File: config.mk
export PLATFORM = ihp-sg13g2
export DESIGN_NAME = jpeg_bitstream_packer
export DESIGN_NICKNAME = d
export VERILOG_FILES = /design/src/rtl/jpeg_bitstream_packer.sv
export SDC_FILE = /design/constraint.sdc
export NUM_CORES = 1
export LEC_CHECK = 0
export BUFFER_PORTS_ARGS = -buffer_cell sg13g2_buf_2
export CAP_MARGIN = 20
export CORE_ASPECT_RATIO = 0.5
export CORE_MARGIN = 25
export CORE_UTILIZATION = 55
export CTS_BUF_LIST = sg13g2_buf_2 sg13g2_buf_4 sg13g2_buf_8
export DETAILED_ROUTE_END_ITERATION = 8
export PLACE_DENSITY = 0.76
export SKIP_CTS_REPAIR_TIMING = 1
export SLEW_MARGIN = 20
export SYNTH_ARGS = -nofsm -noshare
export SYNTH_HDL_FRONTEND = slang
export SYNTH_SLANG_ARGS = --single-unit
export TNS_END_PERCENT = 50
File: constraint.sdc
create_clock -name clock -period 2.24 [get_ports clock]
set_input_delay 0.224 -clock clock [delete_from_list [all_inputs] [get_ports clock]]
set_output_delay 0.224 -clock clock [all_outputs]
set_load 0.01 [all_outputs]
File: src/rtl/jpeg_bitstream_packer.sv
// jpeg_bitstream_packer: packs MSB-first Huffman codes into JPEG bytes; define BYTE_STUFF_EN to insert 0x00 after each data 0xFF
module jpeg_bitstream_packer #(
  parameter bit EMIT_EOI = 1'b1
) (
  input  logic        clock,
  input  logic        reset_n,
  input  logic        jpeg_out_enable,
  input  logic [15:0] jpeg_out,
  input  logic [4:0]  jpeg_code_len,
  input  logic        flush,
  output logic        in_ready,
  output logic [7:0]  byte_out,
  output logic        byte_valid,
  input  logic        byte_ready,
  output logic        flush_done,
  output logic        overflow,
  output logic [15:0] byte_count
);
  typedef enum logic [2:0] {RUN, PAD, DRAIN, EOI1, EOI2, LAST} state_t;
  state_t state, state_next;
  logic [31:0] acc, acc_b, acc_next, pad_mask, code_sh;
  logic [5:0]  cnt, cnt_b, cnt_up, cnt_next, base, sh;
  logic [15:0] code_m;
  logic [7:0]  load_byte;
  logic        accept, drop, slot_free, take_acc, take_eoi, load, stuff_pend;
  always_ff @(posedge clock or negedge reset_n)
    if (!reset_n) state <= RUN;
    else state <= state_next;
  always_comb begin
    state_next = state;
    case (state)
      RUN:     state_next = flush ? PAD : RUN;
      PAD:     state_next = DRAIN;
      DRAIN:   state_next = (cnt == 6'd0 && !stuff_pend) ? (EMIT_EOI ? EOI1 : LAST) : DRAIN;
      EOI1:    state_next = slot_free ? EOI2 : EOI1;
      EOI2:    state_next = slot_free ? LAST : EOI2;
      LAST:    state_next = slot_free ? RUN : LAST;
      default: state_next = RUN;
    endcase
  end
  // PAD rounds the partial byte up with 1s; extraction in that cycle already sees the padded view
  always_comb begin
    in_ready  = state == RUN && cnt <= 6'd16;
    accept    = jpeg_out_enable && in_ready && jpeg_code_len != 5'd0 && jpeg_code_len <= 5'd16;
    drop      = jpeg_out_enable && jpeg_code_len != 5'd0 && (!in_ready || jpeg_code_len > 5'd16);
    cnt_up    = (cnt + 6'd7) & 6'h38;
    pad_mask  = (32'hFFFF_FFFF >> cnt) & ~(32'hFFFF_FFFF >> cnt_up);
    acc_b     = state == PAD ? acc | pad_mask : acc;
    cnt_b     = state == PAD ? cnt_up : cnt;
    slot_free = !byte_valid || byte_ready;
    take_acc  = slot_free && !stuff_pend && cnt_b >= 6'd8;
    take_eoi  = slot_free && (state == EOI1 || state == EOI2);
    load      = slot_free && (stuff_pend || take_acc || take_eoi);
    load_byte = stuff_pend ? 8'h00 : take_acc ? acc_b[31:24] : state == EOI1 ? 8'hFF : 8'hD9;
    code_m    = jpeg_out & ~(16'hFFFF << jpeg_code_len);
    base      = take_acc ? cnt_b - 6'd8 : cnt_b;
    sh        = 6'd32 - base - {1'b0, jpeg_code_len};
    code_sh   = {16'h0000, code_m} << sh;
    acc_next  = (take_acc ? acc_b << 8 : acc_b) | (accept ? code_sh : 32'h0);
    cnt_next  = base + (accept ? {1'b0, jpeg_code_len} : 6'd0);
  end
  always_ff @(posedge clock or negedge reset_n)
    if (!reset_n) begin
      acc        <= '0;
      cnt        <= '0;
      byte_out   <= '0;
      byte_valid <= 1'b0;
      flush_done <= 1'b0;
      overflow   <= 1'b0;
      byte_count <= '0;
    end else begin
      acc        <= acc_next;
      cnt        <= cnt_next;
      flush_done <= state == LAST && slot_free;
      overflow   <= overflow | drop;
      if (slot_free) byte_valid <= load;
      if (load) byte_out <= load_byte;
      if (byte_valid && byte_ready) byte_count <= byte_count + 16'd1;
    end
`ifdef BYTE_STUFF_EN
  always_ff @(posedge clock or negedge reset_n)
    if (!reset_n) stuff_pend <= 1'b0;
    else if (slot_free) stuff_pend <= take_acc && acc_b[31:24] == 8'hFF;
`else
  assign stuff_pend = 1'b0;
`endif
endmodule
==> flow_metrics.py, run 1 <==
metrics = {
    "power": {
        "pwr-share-comb_pct": 53.8,
        "seq_power_share_pct": 33.4,
        "power_frac_clock_pct": 12.8,
        "p_total_mw": 7.22,
        "p_sw_mw": 2.62,
        "p_int_mw": 4.59,
        "power_density_nw_per_um2": 669,
        "p_leak_nw": 435,
        "vdd_drop_max_mv": 7.19,
        "switching_share_pct": 36.4,
    },
    "sta": {
        "fanout_violations": 1,
        "setup_viol": 0,
        "period_needed_ps": 2120,
        "period_share_pct": 94.5,
        "rsz0062_at_grt": "true",
        "worstMarginPinSlew_ps": 367,
        "slew_headroom_pct": 85.4,
        "timing.fmax_mhz": 472,
        "finalHoldViolCount": 0,
        "finalClockSkew_ps": 3.40,
        "drv_slew": 0,
    },
    "setup_path": {
        "cp-end-kind": "flip-flop",
        "crit_path_start_kind": "flip-flop",
        "worst-path-max-fanout": 8,
        "reg2reg_from": "cnt[0]",
        "reg2reg_to": "acc[31]",
        "max_stage_delay_ps": 260,
        "path_common_cell": "nand3_1",
        "worstPathRequired_ps": 2350,
        "cp_slowest_cell": "dfrbpq_1",
        "startpoint": "cnt[0]",
        "r2r_slack_ps": 120,
        "path_cells": "buf_2 -> or3_1 -> nand3_1 -> a221oi_1 -> a21oi_2 -> o21ai_1 -> nand3_1 -> buf_4 -> xor2_1 -> buf_1 -> nor3_1 -> nand2b_1",
        "critical_path_buf_inv_count": 3,
        "arrival_ps": 2230,
        "critPathKind": "flip-flop to flip-flop",
        "r2r_cells": 12,
        "path_delay_family": "simple AND/OR/NAND/NOR gates",
    },
    "drt": {
        "via_count": 5123,
        "viasPerCell": 6.64,
        "drc_errors": 0,
        "route.metal4.wl_um": 720,
        "metal2_length_um": 9610,
        "wl_um": 21100,
        "drt_iter0_drc": 515,
        "wl_per_cell_um": 27.3,
        "postRouteAntennaNets": 0,
        "metal3_length_um": 10800,
        "firstDrtPassIters": 5,
    },
    "synth": {
        "ys_ff_latch": 68,
        "synth_warnings": 1,
        "synth_area_leaders": "dfrbpq_1, mux2_1, o21ai_1",
        "synthesis.area_sq_um": 9490,
        "netlist_instances": 646,
        "yosysMostFrequentCell": "dfrbpq_1",
        "syn_area_per_cell_sq_um": 14.7,
        "syn_nets": 672,
        "synth_cell_types": 34,
        "synth_top_area_share_pct": 35.1,
        "yosysTopAreaCell": "dfrbpq_1",
        "synth-seq-area-share_pct": 35.1,
        "synth_common_cells": "dfrbpq_1, mux2_1, o21ai_1",
        "synthFlopType": "dfrbpq_1",
    },
    "min_path": {
        "min_path_type": "primary input to flip-flop",
        "min_to": "overflow",
        "min_from": "jpeg_out_enable",
        "hold_depth": 2,
    },
    "grt": {
        "track_usage_pct": 8.48,
        "grt-ovfl-total": 0,
        "grt_pass1_wl_um": 33100,
        "grt_pass1_vias": 5038,
        "antenna_found_initial": 0,
        "grt_max_degree": 17,
    },
    "run_status": {
        "status": "complete, but fails checks",
        "failed_checks": "fanout limit",
    },
    "clocking": {
        "cts_buffer_depth": 2,
        "cts_sinks": 68,
        "tritoncts": "done",
        "clock_latency_ps": 230,
        "htree_levels": 4,
        "cts_made_buffers": 17,
        "cts_root_buffer": "buf_8",
        "clk_pin_slew_ps": 30,
    },
    "cells_and_area": {
        "seq_area_sq_um": 3330,
        "nNetsFinal": 788,
        "fillCellCount": 891,
        "final_layout_size_suffix_gt1_share_pct": 12.6,
        "area_growth_pct": 13.5,
        "final_cell_area_sq_um": 10800,
        "multi_input_area_sq_um": 5530,
        "diodes": 0,
    },
    "run": {
        "max_cap_violations": 0,
    },
    "floorplanning": {
        "dieArea_sq_um": 33700,
        "die_y_um": 143,
        "coreArea_sq_um": 16800,
        "ios": 54,
        "nWellTaps": 0,
        "fp.dieW_um": 236,
        "rows": 24,
        "start_util_pct": 56.5,
    },
    "placed_design": {
        "place_congestion": 0.521,
        "port_buffers": 53,
        "placed_cell_area_sq_um": 10100,
        "hpwl_um": 17100,
    },
}
==> registers in the layout, summed over array words and instances, names as in the netlist <==
signal      count
overflow        1
acc            32
state           3
byte_out        8
byte_valid      1
byte_count     16
flush_done      1
cnt             6
==> per-stage QoR <==
step / util [%] / cells / TNS (ps) / setup WS (ps) / hold WS, ps
2_1_floorplan: - / 646 / 0 / 360 / 268
3_3_place_gp: 60.3 / 725 / 0 / 175 / 272
3_5_place_dp: 60.3 / 725 / 0 / 108 / 277
4_1_cts: 63.1 / 754 / 0 / 88.5 / 188
5_1_grt: 64.1 / 772 / -38.6 / -15.9 / 180
6_report: 64.1 / 772 / 0 / 123 / 203
==> cell usage in the layout, fill, tap and decap left out, drive strengths merged <==
cell	n
a221oi	18
a21oi	43
nor3	15
or2	17
and4	2
xor2	8
a22oi	15
nand2b	19
nand2	44
and3	4
a21o	18
xnor2	27
mux4	7
nand4	8
nor2	43
mux2	60
nand3	37
or4	1
inv	52
o21ai	58
buf	166
and2	13
or3	7
dfrbpq	68
nand3b	4
nor4	9
nor2b	9
==> layer usage <==
metal | GRT usage (%) | share of wire, %
Metal2 | 19.4 | 46
Metal4 | 0.0268 | 3.4
Metal5 | 0 | 0.095
Metal3 | 15.0 | 51
==> layout make-up <==
| type | instances | area share, % |
|---|---|---|
| Clock inverter | 12 | 0.606 |
| Clock buffer | 17 | 3.72 |
| Multi-Input combinational cell | 486 | 51.3 |
| Timing Repair Buffer | 149 | 11.4 |
| Inverter | 40 | 2.04 |
| Sequential cell | 68 | 30.9 |
==> worst reg2reg max path, delay by kind of cell (launching register included) <==
family	cells	stage delay (ps)
AOI/OAI and AO/OA	3	470
and+or+nand+nor	5	730
DFF	1	260
xor gates and xnor gates	1	110
buffers and inverters	3	430
==> worst max path at each step <==
stage                         end  slack [ps]  depth (start not counted)
after floorplan           acc[28]         360                         12
after CTS                 acc[20]          90                         11
after global placement    acc[23]         180                         11
after global routing      acc[23]         -20                         12
after detailed placement  acc[20]         110                         11
final                     acc[31]         120                         12
==> power by group through the flow <==
| stage | clock [mW] | sequential [mW] | combinational, mW |
|---|---|---|---|
| 5_1_grt | 0.998 | 2.45 | 4.20 |
| 2_1_floorplan | 0 | 2.38 | 2.77 |
| 4_1_cts | 0.929 | 2.41 | 3.67 |
| 3_5_place_dp | 0 | 2.43 | 3.66 |
| 3_3_place_gp | 0 | 2.42 | 3.59 |
| 6_report | 0.921 | 2.41 | 3.88 |
==> kinds of logic after synthesis <==
family | after synthesis | share of synthesized area (%)
buffers and inverters | 92 | 6.82
multiplexers | 67 | 14.3
AND/OR/NAND/NOR | 232 | 21.8
flip-flops | 68 | 35.1
XOR/XNOR | 35 | 5.35
AO/OA/AOI/OAI | 152 | 16.6
(Power assumes the default switching activity.)
==> run 2: changes to the inputs <==
--- a/config.mk
+++ b/config.mk
@@ -7,12 +7,14 @@
 export LEC_CHECK = 0
 export BUFFER_PORTS_ARGS = -buffer_cell sg13g2_buf_2
 export CAP_MARGIN = 20
+export CELL_PAD_IN_SITES_DETAIL_PLACEMENT = 1
+export CELL_PAD_IN_SITES_GLOBAL_PLACEMENT = 1
 export CORE_ASPECT_RATIO = 0.5
 export CORE_MARGIN = 25
-export CORE_UTILIZATION = 55
+export CORE_UTILIZATION = 49
 export CTS_BUF_LIST = sg13g2_buf_2 sg13g2_buf_4 sg13g2_buf_8
 export DETAILED_ROUTE_END_ITERATION = 8
-export PLACE_DENSITY = 0.76
+export PLACE_DENSITY_LB_ADDON = 0.1
 export SKIP_CTS_REPAIR_TIMING = 1
 export SLEW_MARGIN = 20
 export SYNTH_ARGS = -nofsm -noshare
==> run 2 against run 1 <==
Highest routed layer is now Metal4. Maximum frequency is 2.6% lower. Final area decreased by 0.22%. Die area increased by 8.7%. Hold slack got worse by 7.5 ps. Sequential cell count did not move. Largest power group unchanged. Global-route usage is essentially flat. Count of clock-buffer cells in the layout did not move. Total power increased by 1.6%. Routed wire length increased by 9.7%. Non-clock buffer count is 11 lower. Combinational power increased by 3%. The run still ends with fanout limit unresolved. Via count shrank 2.7%.
==> flow_metrics.py, run 2 (synthesis gave the netlist of run 1 again) <==
metrics = {
    "setup_path": {
        "worst-path-max-fanout": 8,
        "crit_path_start_kind": "flip-flop",
        "worstPathRequired_ps": 2340,
        "arrival_ps": 2270,
        "r2r_cells": 12,
        "cp-end-kind": "flip-flop",
        "reg2reg_to": "acc[3]",
        "critPathKind": "flip-flop to flip-flop",
        "r2r_slack_ps": 70,
        "reg2reg_from": "cnt[0]",
    },
    "power": {
        "power_frac_clock_pct": 12.6,
        "p_leak_nw": 468,
        "switching_share_pct": 36.3,
        "pwr-share-comb_pct": 54.6,
        "p_sw_mw": 2.66,
        "vdd_drop_max_mv": 18.2,
        "power_density_nw_per_um2": 682,
        "p_total_mw": 7.33,
        "p_int_mw": 4.67,
        "seq_power_share_pct": 32.8,
    },
    "sta": {
        "worstMarginPinSlew_ps": 681,
        "finalClockSkew_ps": 3.06,
        "fanout_violations": 1,
        "finalHoldViolCount": 0,
        "setup_viol": 0,
        "drv_slew": 0,
        "period_needed_ps": 2170,
        "setup-tns-final_ps": 0,
        "slew_headroom_pct": 72.8,
        "timing.fmax_mhz": 460,
        "period_share_pct": 97.0,
    },
    "min_path": {
        "min_path_type": "primary input to flip-flop",
        "min_to": "overflow",
        "min_from": "jpeg_out_enable",
        "hold_depth": 2,
    },
    "clocking": {
        "cts_buffer_depth": 2,
        "cts_made_buffers": 17,
        "clock_latency_ps": 230,
        "clk_pin_slew_ps": 30,
        "cts_sinks": 68,
        "tritoncts": "done",
        "cts_root_buffer": "buf_8",
        "htree_levels": 4,
    },
    "grt": {
        "grt_pass1_vias": 5344,
        "grt_pass1_wl_um": 36000,
        "grt_max_degree": 17,
        "grt-ovfl-total": 0,
        "track_usage_pct": 8.50,
        "antenna_found_initial": 0,
    },
    "placed_design": {
        "placed_cell_area_sq_um": 10200,
        "hpwl_um": 19000,
        "place_congestion": 0.506,
        "port_buffers": 53,
        "dp_cells": 723,
    },
    "cells_and_area": {
        "nNetsFinal": 777,
        "fin_cells": 761,
        "diodes": 0,
        "final_cell_area_sq_um": 10800,
        "final_layout_size_suffix_gt1_share_pct": 12.6,
        "final_cell_mix": "dfrbpq_1, buf_1, buf_2, mux2_1, o21ai_1",
        "area_growth_pct": 13.3,
        "largest_reg_flops": 32,
        "reg_top3": "acc (32), byte_count (16), byte_out (8)",
        "fillCellCount": 1297,
        "final_util_pct": 58.0,
        "largest_register": "acc",
    },
    "floorplanning": {
        "fp.dieW_um": 247,
        "ios": 54,
        "coreArea_sq_um": 18600,
        "rows": 25,
        "dieArea_sq_um": 36600,
        "die_y_um": 148,
        "nWellTaps": 0,
        "start_util_pct": 51.2,
    },
    "drt": {
        "firstDrtPassIters": 4,
        "postRouteAntennaNets": 0,
        "via_count": 4984,
        "drc_errors": 0,
        "wl_um": 23200,
        "drt_iter0_drc": 350,
        "viasPerCell": 6.55,
        "wl_per_cell_um": 30.4,
    },
    "run": {
        "max_cap_violations": 0,
    },
    "run_status": {
        "failed_checks": "fanout limit",
        "status": "complete, but fails checks",
    },
}
[run 2: cell types whose count changed in the layout (fill, tap and decap cells not counted), sizes merged]
| cell | delta |
|---|---|
| buf | -11 |
[run 2: final cells by class]
cell class | instances | area, sq um | area share (%)
Multi-Input combinational cell | 486 | 5520 | 51.3
Sequential cell | 68 | 3330 | 31.0
Timing Repair Buffer | 138 | 1220 | 11.4
Clock buffer | 17 | 401 | 3.73
Inverter | 40 | 220 | 2.04
Clock inverter | 12 | 65.3 | 0.607
[run 2: critical path, stage by stage, from the launching register on]
cell and delay, ps:
dfrbpq_1 230, inv_1 180, nand4_1 210, and2_1 130
nor4_1 180, buf_1 190, nand3_1 210, nor2_1 160
mux2_1 170, buf_8 100, buf_1 130, nand3b_1 120
o21ai_1 60
[run 2: how the worst max path moves through the flow]
stage,end,cells after the start,from
global route,acc[3],12,cnt[0]
finish,acc[3],12,cnt[0]
detailed placement,acc[28],11,cnt[2]
CTS,acc[28],11,cnt[2]
global placement,acc[2],11,jpeg_code_len[0]
floorplan,acc[28],12,state[1]
[run 2: power by group through the flow]
stage / Combinational, mW / Sequential (mW) / Clock [mW]
after floorplan: 2.77 / 2.38 / 0
after global placement: 3.73 / 2.41 / 0
after detailed placement: 3.80 / 2.42 / 0
after CTS: 3.82 / 2.41 / 0.937
after global routing: 4.37 / 2.44 / 0.996
final: 4.00 / 2.41 / 0.926
[run 2: stage by stage]
step	setup slack [ps]	hold slack [ps]
final	66.8	195
after global routing	-20.8	189
after CTS	40.5	186
after detailed placement	104	275
after global placement	143	269
after floorplan	360	268
[run 2: layer usage]
metal	wire length (um)	GRT usage, %	part of all wire (%)
Metal3	11900	15.6	52
Metal4	387	0.0964	1.7
Metal2	10800	18.6	47
Metal5	0	0	0
==> run 3: changes to the inputs <==
--- a/config.mk
+++ b/config.mk
@@ -5,13 +5,14 @@
 export SDC_FILE = /design/constraint.sdc
 export NUM_CORES = 1
 export LEC_CHECK = 0
+export ABC_AREA = 1
 export BUFFER_PORTS_ARGS = -buffer_cell sg13g2_buf_2
 export CAP_MARGIN = 20
 export CELL_PAD_IN_SITES_DETAIL_PLACEMENT = 1
 export CELL_PAD_IN_SITES_GLOBAL_PLACEMENT = 1
 export CORE_ASPECT_RATIO = 0.5
 export CORE_MARGIN = 25
-export CORE_UTILIZATION = 49
+export CORE_UTILIZATION = 28
 export CTS_BUF_LIST = sg13g2_buf_2 sg13g2_buf_4 sg13g2_buf_8
 export DETAILED_ROUTE_END_ITERATION = 8
 export PLACE_DENSITY_LB_ADDON = 0.1
==> run 3 against run 2 <==
Count of clock-buffer cells in the layout stayed put. Non-clock buffer count grew 9. Largest power group unchanged. The flow still finishes with violations (fanout limit). Combinational power down 3%. Clock skew is 2.2 ps higher. Routed wire length shrank 3.9%.
==> flow_metrics.py, run 3 <==
metrics = {
    "grt": {
        "grt_max_degree": 17,
        "grt-ovfl-total": 0,
        "track_usage_pct": 5.67,
        "grt_pass1_wl_um": 34600,
        "antenna_found_initial": 0,
        "grt_pass1_vias": 5299,
    },
    "placed_design": {
        "hpwl_um": 18600,
        "placed_cell_area_sq_um": 9470,
        "place_congestion": 0.496,
        "dp_worst_setup_slack_ps": 81.0,
        "port_buffers": 53,
    },
    "clocking": {
        "cts_sinks": 68,
        "clk_pin_slew_ps": 30,
        "clock_latency_ps": 220,
        "cts_root_buffer": "buf_8",
        "htree_levels": 4,
        "tritoncts": "done",
        "cts_buffer_depth": 2,
        "cts_made_buffers": 17,
    },
    "cells_and_area": {
        "largest_reg_flops": 32,
        "area_growth_pct": 16.1,
        "final_util_pct": 33.7,
        "diodes": 0,
        "reg_top3": "acc (32), byte_count (16), byte_out (8)",
        "final_cell_mix": "nand2_1, buf_1, inv_1, buf_2, nor2_1",
        "nNetsFinal": 849,
        "final_cell_area_sq_um": 10200,
        "final_common_cell": "nand2_1",
        "largest_register": "acc",
        "final_layout_size_suffix_gt1_share_pct": 15.2,
    },
    "synth": {
        "syn_area_per_cell_sq_um": 12.7,
        "syn_nets": 718,
        "synth-seq-area-share_pct": 38.0,
        "synth_common_cells": "nand2_1, nor2_1, dfrbpq_1",
        "synthesis.area_sq_um": 8760,
        "synth_top_area_share_pct": 38.0,
        "netlist_instances": 692,
        "synth_cell_types": 32,
        "yosysMostFrequentCell": "nand2_1",
        "synth_area_leaders": "dfrbpq_1, nand2_1, a21oi_1",
        "yosysTopAreaCell": "dfrbpq_1",
        "synthFlopType": "dfrbpq_1",
        "ys_ff_latch": 68,
        "synth_warnings": 1,
    },
    "drt": {
        "drt_iter0_drc": 243,
        "wl_um": 22200,
        "postRouteAntennaNets": 0,
        "firstDrtPassIters": 4,
        "drc_errors": 0,
        "via_count": 4735,
        "viasPerCell": 5.68,
        "wl_per_cell_um": 26.7,
    },
    "sta": {
        "timing.final.ws_setup_ps": 140,
        "finalClockSkew_ps": 5.24,
        "worstMarginPinSlew_ps": 463,
        "period_needed_ps": 2100,
        "fanout_violations": 1,
        "timing.fmax_mhz": 476,
        "slew_headroom_pct": 81.5,
        "period_share_pct": 93.7,
        "setup_viol": 0,
        "setup-tns-final_ps": 0,
        "drv_slew": 0,
        "finalHoldViolCount": 0,
    },
    "setup_path": {
        "path_common_cell": "buf_1",
        "worst-path-max-fanout": 6,
        "crit_path_start_kind": "flip-flop",
        "max_stage_delay_ps": 210,
        "worstPathRequired_ps": 2340,
        "critical_path_buf_inv_count": 11,
        "arrival_ps": 2200,
        "cp_slowest_cell": "dfrbpq_2",
        "path_delay_family": "buffers and inverters",
        "path_cells": "nor2_2 -> nand3_1 -> nand2_1 -> nand2_1 -> nand2_2 -> nor2b_2 -> nand2_1 -> o21ai_1 -> buf_1 -> buf_1 -> buf_1 -> buf_1 -> buf_1 -> buf_1 -> buf_1 -> buf_1 -> buf_1 -> buf_1 -> buf_1 -> xor2_1 -> nand3_1",
        "critPathKind": "flip-flop to flip-flop",
        "cp-end-kind": "flip-flop",
    },
    "power": {
        "vdd_drop_max_mv": 10.4,
        "p_leak_nw": 1220,
        "p_total_mw": 7.28,
        "power_density_nw_per_um2": 716,
    },
    "run_status": {
        "status": "complete, but fails checks",
        "failed_checks": "fanout limit",
    },
    "min_path": {
        "min_path_type": "primary input to flip-flop",
    },
    "floorplanning": {
        "dieArea_sq_um": 52500,
        "rows": 32,
        "nWellTaps": 0,
        "die_y_um": 175,
        "coreArea_sq_um": 30200,
        "start_util_pct": 29.0,
        "fp.dieW_um": 300,
        "ios": 54,
    },
    "run": {
        "max_cap_violations": 0,
    },
}
run 3: changes by cell type after synthesis, moves of 15 or more:
cell,previous run,this run
nor2_1,41,70
mux2_1,60,13
inv_1,40,58
or2_1,17,2
a21oi_1,41,64
nand2_1,42,165
a221oi_1,18,0
buf_1,40,14
run 3: cell type report:
| class | instances | area, sq um |
|---|---|---|
| Fill cell | 2312 | 20000 |
| Multi-Input combinational cell | 527 | 4730 |
| Sequential cell | 68 | 3340 |
| Timing Repair Buffer | 147 | 1280 |
| Clock buffer | 17 | 401 |
| Inverter | 62 | 352 |
| Clock inverter | 12 | 65.3 |
run 3: cells by family after synthesis:
group / synth area share (%)
buffers and inverters: 8.27
AOI/OAI and AO/OA: 14.8
muxes: 2.69
xor gates and xnor gates: 3.48
DFF: 38.0
and+or+nand+nor: 32.7
run 3: path summary, 6_finish.rpt:
path | to | cells after the start | slack [ps] | startpoint
min | state[0] | 3 | 210 | flush
min in group asynchronous | state[0] | 1 | 250 | reset_n
max reg2reg | cnt[4] | 21 | 140 | cnt[2]
min reg2reg | byte_count[15] | 1 | 280 | byte_count[15]
max in group asynchronous | acc[0] | 4 | 1320 | reset_n
max | cnt[4] | 21 | 140 | cnt[2]
run 3: through the flow:
stage / hold slack [ps] / instances
finish: 212 / 833
global route: 200 / 833
CTS: 185 / 814
detailed placement: 278 / 785
global placement: 272 / 785
floorplan: 270 / 692
run 3: worst reg2reg max path, stage by stage (launching register included):
cell      delay, ps
dfrbpq_2        210
nor2_2           70
nand3_1         110
nand2_1          80
nand2_1          60
nand2_2          50
nor2b_2         120
nand2_1          80
o21ai_1         190
buf_1           120
buf_1            80
buf_1            70
buf_1            80
buf_1            70
buf_1            60
buf_1            60
buf_1            70
buf_1            70
buf_1            70
buf_1            80
xor2_1          110
nand3_1          80
run 3: where the power goes:
part           switching (mW)  internal, mW
clock network           0.372         0.568
registers               0.158          2.30
logic                    2.33          1.55
run 3: routing by layer:
metal	share of wire, %	routed length, um	global-route usage [%]
Metal4	0.59	131	0
Metal3	53	11900	10.9
Metal2	46	10300	11.8
Metal5	0	0	0
